`src/rtl/velocity_cell_streamer.sv`:
```
// velocity_cell_streamer: reads the particle count at address 0, then streams addresses 1..N
// through a 2-entry output buffer. Optional count clamp and count_err flag: VEL_COUNT_CLAMP_EN.
module velocity_cell_streamer #(
    parameter int DATA_WIDTH   = 96,
    parameter int PARTICLE_NUM = 220,
    parameter int ADDR_WIDTH   = 8
) (
    input  logic                  clk,
    input  logic                  rst_n,
    input  logic                  start,
    output logic [ADDR_WIDTH-1:0] ram_address,
    output logic                  ram_rden,
    output logic                  ram_wren,
    input  logic [DATA_WIDTH-1:0] ram_q,
    // out_*: a beat transfers in any cycle with out_valid & out_ready; while out_valid is
    // high and out_ready low, out_data/out_index/out_last hold and out_valid stays high.
    output logic                  out_valid,
    input  logic                  out_ready,
    output logic [DATA_WIDTH-1:0] out_data,
    output logic [ADDR_WIDTH-1:0] out_index,
    output logic                  out_last,
    output logic                  busy,
    output logic                  done,
`ifdef VEL_COUNT_CLAMP_EN
    output logic                  count_err,
`endif
    output logic [2:0]            dbg_state
);

    typedef enum logic [2:0] {
        S_IDLE     = 3'd0,
        S_RD_CNT   = 3'd1,
        S_WAIT_CNT = 3'd2,
        S_STREAM   = 3'd3,
        S_DRAIN    = 3'd4,
        S_FIN      = 3'd5
    } state_t;

    state_t                r_state;
    state_t                w_state_nxt;
    logic [ADDR_WIDTH-1:0] r_count;
    logic [ADDR_WIDTH-1:0] r_addr;
    logic                  r_rden;
    logic                  r_ret_vld;
    logic [ADDR_WIDTH-1:0] r_ret_idx;
    logic [DATA_WIDTH-1:0] r_buf_data [2];
    logic [ADDR_WIDTH-1:0] r_buf_idx  [2];
    logic                  r_wr_ptr;
    logic                  r_rd_ptr;
    logic [1:0]            r_occ;

    logic                  w_occ_nz;
    logic                  w_valid;
    logic [DATA_WIDTH-1:0] w_head_data;
    logic [ADDR_WIDTH-1:0] w_head_idx;
    logic                  w_pop;
    logic                  w_buf_push;
    logic                  w_buf_pop;
    logic [1:0]            w_occ_nxt;
    logic [2:0]            w_held;
    logic                  w_credit;
    logic                  w_last_issue;
    logic                  w_drained;
    logic [ADDR_WIDTH-1:0] w_count_raw;
    logic [ADDR_WIDTH-1:0] w_count;

    assign w_count_raw = ram_q[ADDR_WIDTH-1:0];

`ifdef VEL_COUNT_CLAMP_EN
    localparam logic [ADDR_WIDTH-1:0] L_MAX_COUNT = ADDR_WIDTH'(PARTICLE_NUM - 1);
    logic w_count_ovf;
    logic r_count_err;
    assign w_count_ovf = (w_count_raw > L_MAX_COUNT);
    assign w_count     = w_count_ovf ? L_MAX_COUNT : w_count_raw;
    assign count_err   = r_count_err;

    always_ff @(posedge clk or negedge rst_n) begin
        if (!rst_n) begin
            r_count_err <= 1'b0;
        end else if (r_state == S_IDLE && start) begin
            r_count_err <= 1'b0;
        end else if (r_state == S_WAIT_CNT && w_count_ovf) begin
            r_count_err <= 1'b1;
        end
    end
`else
    assign w_count = w_count_raw;
`endif

    // A word returning from memory bypasses the buffer when the buffer is empty,
    // which is what gives the 4-cycle start-to-first-beat latency.
    assign w_occ_nz    = (r_occ != 2'd0);
    assign w_valid     = w_occ_nz | r_ret_vld;
    assign w_head_data = w_occ_nz ? r_buf_data[r_rd_ptr] : ram_q;
    assign w_head_idx  = w_occ_nz ? r_buf_idx[r_rd_ptr] : r_ret_idx;
    assign w_pop       = w_valid & out_ready;
    assign w_buf_push  = r_ret_vld & ~(~w_occ_nz & w_pop);
    assign w_buf_pop   = w_pop & w_occ_nz;
    assign w_occ_nxt   = r_occ + 2'(w_buf_push) - 2'(w_buf_pop);

    // Held words: buffered, returning this cycle, and issued this cycle.
    assign w_held       = 3'(r_occ) + 3'(r_ret_vld) + 3'(r_rden);
    assign w_credit     = (w_held - 3'(w_pop)) < 3'd2;
    assign w_last_issue = r_rden & (r_addr == r_count);
    assign w_drained    = (w_occ_nxt == 2'd0) & ~r_rden;

    always_ff @(posedge clk or negedge rst_n) begin
        if (!rst_n) begin
            r_state <= S_IDLE;
        end else begin
            r_state <= w_state_nxt;
        end
    end

    always_comb begin
        w_state_nxt = r_state;
        case (r_state)
            S_IDLE:     if (start) w_state_nxt = S_RD_CNT;
            S_RD_CNT:   w_state_nxt = S_WAIT_CNT;
            S_WAIT_CNT: w_state_nxt = (w_count == '0) ? S_FIN : S_STREAM;
            S_STREAM:   if (w_last_issue) w_state_nxt = S_DRAIN;
            S_DRAIN:    if (w_drained) w_state_nxt = S_FIN;
            S_FIN:      w_state_nxt = S_IDLE;
            default:    w_state_nxt = S_IDLE;
        endcase
    end

    always_comb begin
        busy      = 1'b0;
        done      = 1'b0;
        dbg_state = r_state;
        case (r_state)
            S_RD_CNT, S_WAIT_CNT, S_STREAM, S_DRAIN: busy = 1'b1;
            S_FIN:   done = 1'b1;
            default: begin
                busy = 1'b0;
                done = 1'b0;
            end
        endcase
    end

    // r_addr is the address presented this cycle; it advances only once that read is issued.
    always_ff @(posedge clk or negedge rst_n) begin
        if (!rst_n) begin
            r_addr    <= '0;
            r_rden    <= 1'b0;
            r_count   <= '0;
            r_ret_vld <= 1'b0;
            r_ret_idx <= '0;
        end else begin
            r_ret_vld <= r_rden && (r_state == S_STREAM);
            r_ret_idx <= r_addr;
            case (r_state)
                S_IDLE: begin
                    if (start) begin
                        r_rden <= 1'b1;
                        r_addr <= '0;
                    end
                end
                S_WAIT_CNT: begin
                    r_count <= w_count;
                    r_addr  <= ADDR_WIDTH'(1);
                    r_rden  <= (w_count != '0);
                end
                S_STREAM: begin
                    if (r_rden) r_addr <= r_addr + ADDR_WIDTH'(1);
                    r_rden <= ~w_last_issue & w_credit;
                end
                default: r_rden <= 1'b0;
            endcase
        end
    end

    always_ff @(posedge clk or negedge rst_n) begin
        if (!rst_n) begin
            for (int i = 0; i < 2; i++) begin
                r_buf_data[i] <= '0;
                r_buf_idx[i]  <= '0;
            end
            r_wr_ptr <= 1'b0;
            r_rd_ptr <= 1'b0;
            r_occ    <= 2'd0;
        end else begin
            if (w_buf_push) begin
                r_buf_data[r_wr_ptr] <= ram_q;
                r_buf_idx[r_wr_ptr]  <= r_ret_idx;
                r_wr_ptr             <= ~r_wr_ptr;
            end
            if (w_buf_pop) r_rd_ptr <= ~r_rd_ptr;
            r_occ <= w_occ_nxt;
        end
    end

    assign ram_address = r_addr;
    assign ram_rden    = r_rden;
    assign ram_wren    = 1'b0;
    assign out_valid   = w_valid;
    assign out_data    = w_valid ? w_head_data : '0;
    assign out_index   = w_valid ? w_head_idx : '0;
    assign out_last    = w_valid && (w_head_idx == r_count);

endmodule

```
`config.mk`:
```
export PLATFORM = asap7
export DESIGN_NAME = velocity_cell_streamer
export DESIGN_NICKNAME = d
export VERILOG_FILES = /design/src/rtl/velocity_cell_streamer.sv
export SDC_FILE = /design/constraint.sdc
export NUM_CORES = 1
export LEC_CHECK = 0
export BUFFER_PORTS_ARGS = -buffer_cell BUFx4_ASAP7_75t_R
export CAP_MARGIN = 30
export CORE_UTILIZATION = 55
export CORNER = BC
export CTS_CLUSTER_SIZE = 25
export DETAILED_ROUTE_END_ITERATION = 16
export PLACE_DENSITY = 0.9
export SYNTH_ARGS = -nofsm -noshare
export SYNTH_HDL_FRONTEND = slang
export SYNTH_SLANG_ARGS = --single-unit
```
`constraint.sdc`:
```
# times in ps, capacitances in fF
create_clock -name clk -period 690 [get_ports clk]
set_input_delay 138 -clock clk [delete_from_list [all_inputs] [get_ports clk]]
set_output_delay 138 -clock clk [all_outputs]
set_load 2 [all_outputs]
```
# Word-level counts from Yosys, hierarchy flattened
# Cells that the tools add are included.
# W data, S select, Z words.
[word_totals]
register_bits = 241
latchBits = 0
ramBits = 0
mem_bits_ro = 0
in_bits = 100
out_inout_bits = 121
word_cells = 90
mem_count = 0
[op_classes]
n_addsub = 6
multipliers = 0
div = 0
n_lt_le_gt_ge = 4
n_eq_ne = 11
shift = 0
n_mux = 28
bitwise = 16
reduce_logical = 12
[ops]
columns = ["cell", "count"]
rows = [
  ["$mux W96", 6],
  ["$bwmux W192", 1],
  ["$demux W96 S1", 1],
  ["$mux W8", 8],
  ["$pmux W8 S3", 1],
  ["$bwmux W16", 1],
  ["$eq A8 B8 Y1", 2],
  ["$pmux W3 S5", 1],
  ["$mux W3", 4],
  ["$add A8 B1 Y8 const B", 1],
  ["$demux W8 S1", 1],
  ["$logic_not A8 Y1", 1],
  ["$ne A2 B2 Y1 const B", 4],
  ["$reduce_bool A8 Y1", 1],
  ["$and A1 B1 Y1", 7],
  ["$eq A3 B2 Y1 const B", 2],
  ["$eq A3 B3 Y1 const B", 2],
  ["$not A1 Y1", 6],
  ["$reduce_and A3 Y1", 2],
  ["$ge A2 B2 Y1 const B", 2],
  ["$not A1 Y2", 2],
  ["$reduce_or A4 Y1", 1],
  ["$add A2 B1 Y3", 1],
  ["$add A3 B1 Y3", 1],
  ["other kinds (14)", 18],
]

# Depth between registers and ports, before layout
# Gate-level depths: netlist (run 1).
[logic_depth]
depth_word = 12
depth_mapped = 8
mapped_depth_nobuf = 6

# Worst setup path after synthesis (run 1)
# OpenSTA, ideal clock, no wires.
[synth_path]
kind = "register to output"
start = "register r_rd_ptr"
end = "output port out_last"
arrival_ps = 188.0
required_ps = 552.0
slack_ps = 364.0
stages_incl_launch_ff = 8
n_path_buf = 1
cell_sequence = "DFFASRHQNx1 > BUFx3 > NAND2x1 > OA211x2 > AO21x1 > XOR2x2 > AND3x1 > AND4x1"
[synth_between]
elab_chain_len = 7
[synth_lines]
columns = ["element", "line", "text"]
rows = [
  ["start: declaration", "49", "logic r_rd_ptr;"],
  ["start signal: assignment", "189", "if (w_buf_pop) r_rd_ptr <= ~r_rd_ptr;"],
  ["$not A1 Y2 (not written as such)", "95", "assign w_head_idx = w_occ_nz ? r_buf_idx[r_rd_ptr] : r_ret_idx;"],
  ["$mux W8 (not written as such) (3 in a row)", "95", ""],
  ["$mux W8", "95", ""],
  ["$eq A8 B8 Y1", "200", "assign out_last = w_valid && (w_head_idx == r_count);"],
  ["$logic_and A1 B1 Y1", "200", ""],
  ["end: declaration", "21", "output logic out_last,"],
]
# No other way between the ends. The select of a mux whose other input is x is not followed.

# Worst setup path after layout (run 1)
[layout_path]
start = "register r_occ[1]"
end = "output port out_data[14]"
[layout_between]
elab_chain_len = 3
elab_cells_between_ends = 4
classes_between = "mux: 2; bitwise: 1; reduce/logical: 1"
[layout_lines]
columns = ["element", "line", "text"]
rows = [
  ["start: declaration", "50", "logic [1:0] r_occ;"],
  ["start signal: assignment", "190", "r_occ <= w_occ_nxt;"],
  ["$reduce_bool A2 Y1 (*)", "92", "assign w_occ_nz = (r_occ != 2'd0);"],
  ["$mux W96 / $or A1 B1 Y1 (equally long branches)", "94, 93", ""],
  ["$mux W96 (*)", "198", "assign out_data = w_valid ? w_head_data : '0;"],
  ["end: declaration", "19", "output logic [DATA_WIDTH-1:0] out_data,"],
]
# Every way passes the cells marked *; elsewhere a longest branch is shown, timed or not.

==> results of run 1 <==
synth_stat cells, types with 4 or more instances:
master / n / share of area
OA21x2: 18 / 0.0095
INVx1: 116 / 0.026
AND2x2: 15 / 0.0068
NAND2x1: 12 / 0.0054
BUFx2: 105 / 0.040
DFFASRHQNx1: 241 / 0.47
AND3x1: 207 / 0.094
OAI21x1: 6 / 0.0036
NOR2x1: 212 / 0.096
XNOR2x2: 14 / 0.012
OR2x2: 4 / 0.0018
OR3x1: 8 / 0.0036
AO21x1: 413 / 0.19
AO221x1: 5 / 0.0038
OA211x2: 5 / 0.0030
AOI21x1: 15 / 0.0091
BUFx3: 13 / 0.0059
cells in the final DEF, fill, tap and decap left out, drive strengths merged:
master and count:
TIELO 1, AOI22 2, DFFASRHQN 241, OA222 1
AOI21 15, AOI221 1, NAND2 13, AND4 3
AO22 1, OR3 8, OR4 2, AND3 207
OA211 5, OAI21 6, AO32 3, OR5 2
OR2 5, INV 121, AO221 5, BUF 280
XOR2 1, NOR2 212, OA21 18, XNOR2 14
TIEHI 241, AND5 1, AND2 16, AO21 414
worst paths after layout:
check,startpoint,end,slack (ps),cells past startpoint
worst max register to register,r_occ[1]$_DFF_PN0_,r_buf_data[170]$_DFFE_PN0P_,248,6
min in group asynchronous,rst_n,r_buf_data[89]$_DFFE_PN0P_,70,1
max in group asynchronous,rst_n,r_buf_data[126]$_DFFE_PN0P_,491,3
worst min-delay path,r_buf_idx[10]$_DFFE_PN0P_,r_buf_idx[10]$_DFFE_PN0P_,39,1
worst max-delay path,r_occ[1]$_DFF_PN0_,out_data[14],161,4
worst min register to register,r_buf_idx[10]$_DFFE_PN0P_,r_buf_idx[10]$_DFFE_PN0P_,39,1
report_power, final:
group	switching (mW)	internal, mW	total [mW]
Clock	0.184	0.254	0.438
Sequential	0.187	0.891	1.08
Combinational	0.738	0.781	1.52
registers in the layout, indices dropped and copies added, names as in the netlist, 2 cells and up:
signal,cells
r_buf_data,192
r_buf_idx,16
dbg_state,3
r_ret_idx,8
ram_address,8
r_occ,2
r_count,8
critical path: stages (launching register included):
cell and delay (ps):
DFFASRHQNx1 75, NAND2x2 57, BUFx3 59, AO21x1 37, BUFx4 20
metal layers:
metal	vias up	share of wire	wire [um]
M1	5345	-	-
M2	7987	0.32	1380
M3	1312	0.49	2090
M4	164	0.16	660
M5	0	0.029	125
M6	0	0	0
M7	-	0	0
per-stage QoR:
stage               instance area (um2)  setup slack (ps)
finish                              230               161
global route                        230               159
CTS                                 229               174
detailed placement                  222               254
global placement                    222               261
floorplan                           204               364
kinds of logic (layout without fill, tap and decap cells):
family	Yosys count	after routing	synth area share
other	2	242	0.000453
xor gates and xnor gates	15	15	0.0125
and+or+nand+nor	469	469	0.214
buffers and inverters	243	401	0.0766
AOI/OAI and AO/OA	471	471	0.223
DFF	241	241	0.473
area by class of cell:
cell class | instances | area [um2] | area share
repair buffers | 233 | 24.2 | 0.106
clock inverters | 1 | 0.0729 | 0.000318
clock buffers | 47 | 7.04 | 0.0307
inverters | 120 | 5.34 | 0.0232
multi-input cells | 955 | 86.9 | 0.379
tie cells | 242 | 10.6 | 0.0461
flip-flops and latches | 241 | 91.4 | 0.398
well taps | 138 | 4.02 | 0.0175
==> flow_summary_export.csv, run 1 <==
group,metric,value,unit
synth,syn-cell-area,193,um2
clock_network,worstSkewPairLatency,74,ps
sta,period_needed,529,ps
synth,synth_cells,1441,
floorplanning,die_w,20.7,um
clock_network,hold_buffers,0,
synth,ys_ff_latch,241,
floorplanning,die-height,20.7,um
status,status,"finished, final reports clean",
clock_network,cts_buffers,27,
routing,totalWireLength,4250,um
power,leakagePower,116,nW
routing,drt_iter0_markers,545,
routing,avgRoutedWirePerCell,2.15,um
synth,ys_seq_area_frac,0.473,
place,gp_congestion,0.571,
synth,ys_warn_count,1,
cells_and_area,final_cell_count_no_fill,1977,
grt,grtUsagem3,0.238,
synth,synth_cell_types,37,
place,place_inst,1928,
sta,setup-tns-final,0,ps
clock_network,cts_tree,"done",
floorplanning,rows,69,
critical_path,arrival,391,ps
routing,first_pass_iters,4,
routing,drc,0,
critical_path,timing_worst_setup_path_type,"register to output pin",
run,cap_violations,0,
power,power.density,13200,mW/mm2
routing,viasPerCell,7.49,
hold_path,hold_class,"register to register",
clock_network,clk_path_buf_depth,3,
sta,finalSetupViolCount,0,
clock_network,htreeDepth,1,
sta,max-slew-margin-rel,0.242,
critical_path,critPathLaunchType,"register",
floorplanning,core-area,348,um2
clock_network,cts_root_buffer,"BUFx4",
synth,synth-main-ff-cell,"DFFASRHQNx1",
sta,fin_hold_ws,39.5,ps
clock_network,cts_resized,0,
place,portBuffers,219,
floorplanning,initial_core_util,0.554,
grt,grtUsagem2,0.282,
critical_path,critPathRequiredTime,552,ps
cells_and_area,n_fill_cell,1710,
sta,fmax,1890,MHz
cells_and_area,area_growth,18.9,%
grt,first_global_vias,13600,
synth,postSynth.asyncResetShare,1.00,
sta,fin_skew,5.89,ps
sta,rsz0062_at_grt,"no",
cells_and_area,fin_util,0.659,
grt,grt_overflow,0,
clock_network,clkSlewWorstSetupHoldPaths,13,ps
synth,synth.avg_cell_area,0.134,um2
cells_and_area,antenna_cells,0,
power,irDropWorstVdd,4.34,mV
floorplanning,dieArea,430,um2
grt,grt_use_total,0.117,
routing,vias,14800,
sta,post-route-period-util,0.767,
sta,drv_slew,0,
grt,grt_pass1_wl,6790,um
place,dpl.hpwl,2660,um
grt,grt_max_degree,128,
power,power,3.04,mW
sta,hold_violations,0,
critical_path,critPathCaptureType,"output pin",
sta,tightestPinTransition,242,ps
critical_path,critical_path.max_fanout,54,
cells_and_area,drive_gt1_frac,0.190,
routing,ant_nets,0,
grt,grt.busiest_layer,"M2",
cells_and_area,num-nets-final,1920,
floorplanning,ioPinCount,221,
clock_network,post-cts-setup-buffers,0,
grt,gr-usage-m4,0.0300,
clock_network,cts_sinks,241,
No activity file was read; power rests on OpenSTA's default activity.
==> inputs of run 2 (changes only) <==
ABC_AREA = 1   (was default)
CORE_UTILIZATION = 52   (was 55)
PLACE_DENSITY = 0.89   (was 0.9)
clock period = 450 ps   (was 690 ps; I/O delays follow)
==> run 2 against run 1 <==
  * First-iteration DRC count down 43%
  * Synthesized area down 3.1%
  * Via count down 7.4%
  * Wire length down 2.4%
  * Register-to-register slack worse by 170 ps
  * Critical path depth up 6
  * Design area down 1.4%
  * Count of clock-buffer cells in the layout down 4
  * Largest power group unchanged
  * Total power up 73%
  * Sequential share of layout area up 0.58 points
==> flow_summary_export.csv, run 2 <==
group,metric,value,unit
synth,postSynth.asyncResetShare,1.00,
hold_path,hold_class,"input port to async pin",
critical_path,critPathLaunchType,"register",
routing,route.layer.m2.wl,1370,um
critical_path,r2r_cells,7,
critical_path,crit_buf_inv,3,
sta,finalSetupViolCount,0,
synth,synth_top_area_cell,"DFFASRHQNx1",
routing,wl_m4,571,um
cells_and_area,largest-register,"r_buf_data",
synth,synth_top_area_frac,0.489,
routing,wl_m3,2080,um
critical_path,critical_path.max_fanout,28,
sta,setup-tns-final,0,ps
sta,rsz0062_at_grt,"no",
sta,fin_skew,5.14,ps
routing,ant_nets,0,
clock_network,cts_root_buffer,"BUFx4",
critical_path,critPathCaptureType,"output pin",
floorplanning,rows,69,
critical_path,cp_common_cell,"NOR2x1",
cells_and_area,largest_reg_flops,192,
critical_path,arrival,339,ps
floorplanning,initial_core_util,0.531,
clock_network,cts_buffers,28,
routing,viasPerCell,7.46,
cells_and_area,drive_gt1_frac,0.327,
clock_network,cts_sinks,241,
clock_network,worstSkewPairLatency,74,ps
sta,post-route-period-util,0.954,
power,power.density,23200,mW/mm2
synth,synth.avg_cell_area,0.149,um2
floorplanning,core-area,352,um2
clock_network,htreeDepth,1,
place,dpl.hpwl,2820,um
synth,synthTopCellsByCount,"NAND2x1 (408), DFFASRHQNx1 (241), OA21x2 (215)",
cells_and_area,final_cell_mix,"NAND2x1 (408), DFFASRHQNx1 (241), TIEHIx1 (241), BUFx4 (221), OA21x2 (215)",
grt,grt_use_total,0.113,
critical_path,crit_family,"simple AND/OR/NAND/NOR gates",
power,irDropWorstVdd,4.94,mV
clock_network,clk_path_buf_depth,3,
clock_network,post-cts-setup-buffers,0,
sta,drv_slew,0,
synth,synth_most_common_cell,"NAND2x1",
cells_and_area,area_growth,21.0,%
cells_and_area,multi_input_area,85.7,um2
synth,ys_ff_latch,241,
routing,drc,0,
critical_path,cp_num_cells,10,
synth,synth_cell_types,31,
clock_network,cts_tree,"done",
synth,ys_warn_count,1,
synth,synth_cells,1256,
routing,drt_iter0_markers,308,
sta,tightestPinTransition,317,ps
grt,grt_max_degree,96,
routing,avgRoutedWirePerCell,2.26,um
routing,totalWireLength,4150,um
synth,ys_seq_area_frac,0.489,
cells_and_area,fin_area,226,um2
run,cap_violations,0,
routing,first_pass_iters,7,
floorplanning,die-height,21.0,um
sta,period_needed,429,ps
floorplanning,die_w,21.0,um
cells_and_area,num-nets-final,1786,
critical_path,cp_slowest_cell,"DFFASRHQNx1",
clock_network,cts_resized,0,
grt,grt_pass1_wl,6570,um
critical_path,timing_worst_setup_path_type,"register to output pin",
floorplanning,dieArea,439,um2
sta,max-slew-margin-rel,0.00782,
critical_path,slowest_delay,64,ps
clock_network,hold_buffers,0,
sta,hold_violations,0,
cells_and_area,final_common_cell,"NAND2x1",
grt,first_global_vias,12700,
synth,syn-cell-area,187,um2
sta,fmax,2330,MHz
cells_and_area,register_area,91.4,um2
floorplanning,ioPinCount,221,
grt,grt_overflow,0,
place,placed_cell_area,220,um2
place,portBuffers,219,
clock_network,clkSlewWorstSetupHoldPaths,13,ps
cells_and_area,n_fill_cell,1666,
critical_path,crit_chain,"NAND2x2 > BUFx3 > NOR2x1 > INVx1 > NAND2x1 > XOR2x2 > NOR2x1 > NAND3x1 > NOR2x1 > BUFx4",
synth,yosys-top-cells-area,"DFFASRHQNx1 (49%), NAND2x1 (19%), OA21x2 (12%)",
status,status,"finished, final reports clean",
routing,top_layer_used,"M5",
power,leakagePower,119,nW
synth,synth-main-ff-cell,"DFFASRHQNx1",
cells_and_area,antenna_cells,0,
critical_path,critPathRequiredTime,360,ps
cells_and_area,top_regs,"r_buf_data: 192 flops, r_buf_idx: 16 flops",
place,gp_congestion,0.556,
routing,vias,13700,
run 2: area by class of cell:
type                       instances  area share
sequential                       241       0.404
multi-input combinational        874       0.379
timing repair buffer             255       0.115
tie                              242      0.0468
clock buffer                      43      0.0292
tap                              138      0.0178
inverter                          44     0.00889
run 2: final timing paths:
kind                            slack (ps)                       start                     endpoint
max in group asynchronous              309                       rst_n  r_buf_data[128]$_DFFE_PN0P_
min in group clk                        36                   ram_q[44]   r_buf_data[44]$_DFFE_PN0P_
worst min-delay path                    22                       rst_n  r_buf_data[159]$_DFFE_PN0P_
worst min register to register          47  ram_address[4]$_DFFE_PN0P_       r_ret_idx[4]$_DFF_PN0_
worst max-delay path                    21          r_occ[0]$_DFF_PN0_                     out_last
worst max register to register          83          r_occ[0]$_DFF_PN0_   r_buf_data[23]$_DFFE_PN0P_
run 2: power by group:
| group | leakage [nW] | switching, mW | internal [mW] |
|---|---|---|---|
| Clock | 5.60 | 0.274 | 0.369 |
| Sequential | 29.4 | 0.349 | 1.35 |
| Combinational | 84.0 | 1.32 | 1.59 |
run 2: metrics by stage:
stage                     instances  hold slack, ps  worst slack (ps)   util  total power [mW]
after floorplan                1496            45.4               177      -              3.79
after global placement         1794            47.1              99.7  0.624              4.57
after detailed placement       1794            47.7              99.4  0.624              4.60
after CTS                      1837            32.3              17.2  0.642              5.25
after global routing           1837            30.6              4.89  0.642              5.41
final                          1837            22.0              20.6  0.642              5.24
run 2: logic make-up (layout without fill, tap and decap cells):
family / Yosys count / after routing / synth area share
other: 2 / 242 / 0.000468
buffers and inverters: 139 / 342 / 0.0526
AOI/OAI and AO/OA: 362 / 362 / 0.208
xor gates and xnor gates: 17 / 17 / 0.0146
and+or+nand+nor: 495 / 495 / 0.236
DFF: 241 / 241 / 0.489
run 2: per-layer routing:
layer  vias to the layer above  track usage
M2                        7561        0.274
M3                        1143        0.229
M6                           0            0
M1                        4845            -
M5                           0       0.0218
M7                           -            0
M4                         158       0.0271
run 2: worst register-to-register path, stage by stage, from the launching register on:
cell	delay (ps)
DFFASRHQNx1	64
NAND2x2	44
BUFx3	41
AO21x2	38
NAND2x2	51
BUFx6f	61
NAND2x1	34
OA21x2	18
==> inputs of run 3 (changes only) <==
ABC_AREA = default   (was 1)
CORE_UTILIZATION = 53   (was 52)
PLACE_DENSITY = 0.9   (was 0.89)
==> run 3 against run 2 <==
  * Flip-flop and latch count is the same
  * Clock power up 5.0%
  * Utilization increased by 0.18 points
  * Critical endpoint unchanged
  * Critical path type unchanged
  * Count of clock-buffer cells in the layout grew 7
  * Wire length grew 4.6%
  * Critical path depth is 3 lower
  * Largest power group unchanged
==> flow_summary_export.csv, run 3 (synthesis results as in run 1) <==
group,metric,value,unit
status,status,"finished, final reports clean",
place,dpl.hpwl,2830,um
grt,gr-usage-m4,0.0293,
sta,fin_hold_ws,20.7,ps
cells_and_area,largest_reg_flops,192,
power,p_seq_frac,0.352,
floorplanning,die-height,21.1,um
power,p_switching,1.71,mW
clock_network,clkSlewWorstSetupHoldPaths,12,ps
power,power,4.70,mW
sta,period_needed,430,ps
clock_network,cts_sinks,241,
critical_path,arrival,340,ps
place,pre_cts_ws,101,ps
power,p_clk_frac,0.144,
routing,ant_nets,0,
cells_and_area,area_growth,19.9,%
cells_and_area,final_common_cell,"AO21x1",
floorplanning,dieArea,444,um2
routing,drc,0,
cells_and_area,antenna_cells,0,
cells_and_area,final_cell_mix,"AO21x1 (413), DFFASRHQNx1 (241), TIEHIx1 (241), BUFx4 (221), NOR2x1 (211)",
sta,rsz0062_at_grt,"no",
clock_network,htreeDepth,1,
cells_and_area,top_regs,"r_buf_data: 192 flops, r_buf_idx: 16 flops",
grt,grt_overflow,0,
power,p_int,2.98,mW
sta,setup_ws,20.0,ps
routing,totalWireLength,4340,um
cells_and_area,fin_util,0.644,
clock_network,worstSkewPairLatency,75,ps
sta,max-slew-margin-rel,0.0219,
critical_path,timing_worst_setup_path_type,"register to output pin",
routing,route.layer.m2.wl,1370,um
sta,finalSetupViolCount,0,
routing,first_pass_iters,4,
routing,wl_m4,625,um
grt,grt_use_total,0.116,
clock_network,clk_path_buf_depth,3,
routing,drt_iter0_markers,323,
sta,fmax,2330,MHz
place,gp_congestion,0.588,
sta,tightestPinTransition,313,ps
floorplanning,initial_core_util,0.537,
sta,drv_slew,0,
grt,grt_max_degree,110,
cells_and_area,num-nets-final,1936,
critical_path,critical_path.max_fanout,23,
sta,post-route-period-util,0.956,
power,p_sw_frac,0.365,
clock_network,cts_root_buffer,"BUFx4",
grt,first_global_vias,13700,
critical_path,critPathCaptureType,"output pin",
sta,fin_skew,6.89,ps
grt,grt.busiest_layer,"M2",
routing,viasPerCell,7.38,
floorplanning,core-area,359,um2
place,portBuffers,219,
sta,hold_violations,0,
critical_path,critPathRequiredTime,360,ps
hold_path,hold_class,"input port to async pin",
cells_and_area,largest-register,"r_buf_data",
power,power.density,20300,mW/mm2
clock_network,cts_tree,"done",
routing,vias,14700,
run,cap_violations,0,
floorplanning,rows,70,
grt,grt_pass1_wl,6820,um
cells_and_area,drive_gt1_frac,0.198,
power,irDropWorstVdd,7.55,mV
floorplanning,ioPinCount,221,
routing,avgRoutedWirePerCell,2.17,um
power,comb_power_share,0.504,
clock_network,cts_buffers,28,
sta,setup-tns-final,0,ps
routing,wl_m3,2180,um
floorplanning,die_w,21.1,um
grt,grtUsagem3,0.244,
grt,grtUsagem2,0.271,
critical_path,critPathLaunchType,"register",
power,leakagePower,118,nW
==> run 3: area by class of cell <==
class | count | area (um2)
Inverter | 120 | 5.34
Clock inverter | 1 | 0.0875
Clock buffer | 50 | 7.16
Timing Repair Buffer | 248 | 26.0
Multi-Input combinational cell | 955 | 86.9
Tie cell | 242 | 10.6
Fill cell | 1760 | 128
Tap cell | 140 | 4.08
Sequential cell | 241 | 91.4
==> run 3: power by group through the flow <==
stage / sequential [mW] / clock (mW) / combinational [mW]
after floorplan: 1.62 / 0 / 1.90
after global placement: 1.67 / 0 / 2.27
after detailed placement: 1.68 / 0 / 2.31
after CTS: 1.66 / 0.678 / 2.32
after global routing: 1.67 / 0.706 / 2.46
final: 1.65 / 0.675 / 2.37
==> run 3: what timing repair did <==
item | in CTS | in global routing
gates resized for setup | 0 | 0
setup buffers | 0 | 2
hold buffers | 0 | 0
setup endpoints to repair | 0 | 31
==> run 3: per-stage QoR <==
stage / cell area (um2) / cells
2_1_floorplan: 204 / 1681
3_3_place_gp: 223 / 1942
3_5_place_dp: 224 / 1943
4_1_cts: 231 / 1994
5_1_grt: 231 / 1997
6_report: 231 / 1997
==> run 3: worst paths after layout <==
| kind | start | end | slack (ps) | cells after the start |
|---|---|---|---|---|
| worst max register to register | r_occ[1]$_DFF_PN0_ | r_buf_data[42]$_DFFE_PN0P_ | 94 | 7 |
| worst max-delay path | r_occ[1]$_DFF_PN0_ | out_last | 20 | 7 |
| min in group clk | ram_q[9] | r_buf_data[9]$_DFFE_PN0P_ | 34 | 2 |
| max in group asynchronous | rst_n | r_buf_data[170]$_DFFE_PN0P_ | 272 | 3 |
| worst min register to register | r_buf_idx[8]$_DFFE_PN0P_ | r_buf_idx[8]$_DFFE_PN0P_ | 40 | 1 |
| worst min-delay path | rst_n | r_buf_data[131]$_DFFE_PN0P_ | 21 | 1 |
==> run 3: critical path, cell delays in order, from the launching register on <==
cell and delay [ps]:
DFFASRHQNx1 73, NAND2x2 42, OA211x2 45, AO21x1 18, XOR2x2 25, AND3x1 17, AND4x1 23, BUFx4 20
==> run 3: per-layer routing <==
| metal | part of all wire | vias up |
|---|---|---|
| M1 | - | 5379 |
| M2 | 0.31 | 7910 |
| M3 | 0.50 | 1275 |
| M4 | 0.14 | 179 |
| M5 | 0.036 | 2 |
| M6 | 0 | 2 |
| M7 | 0.00046 | - |
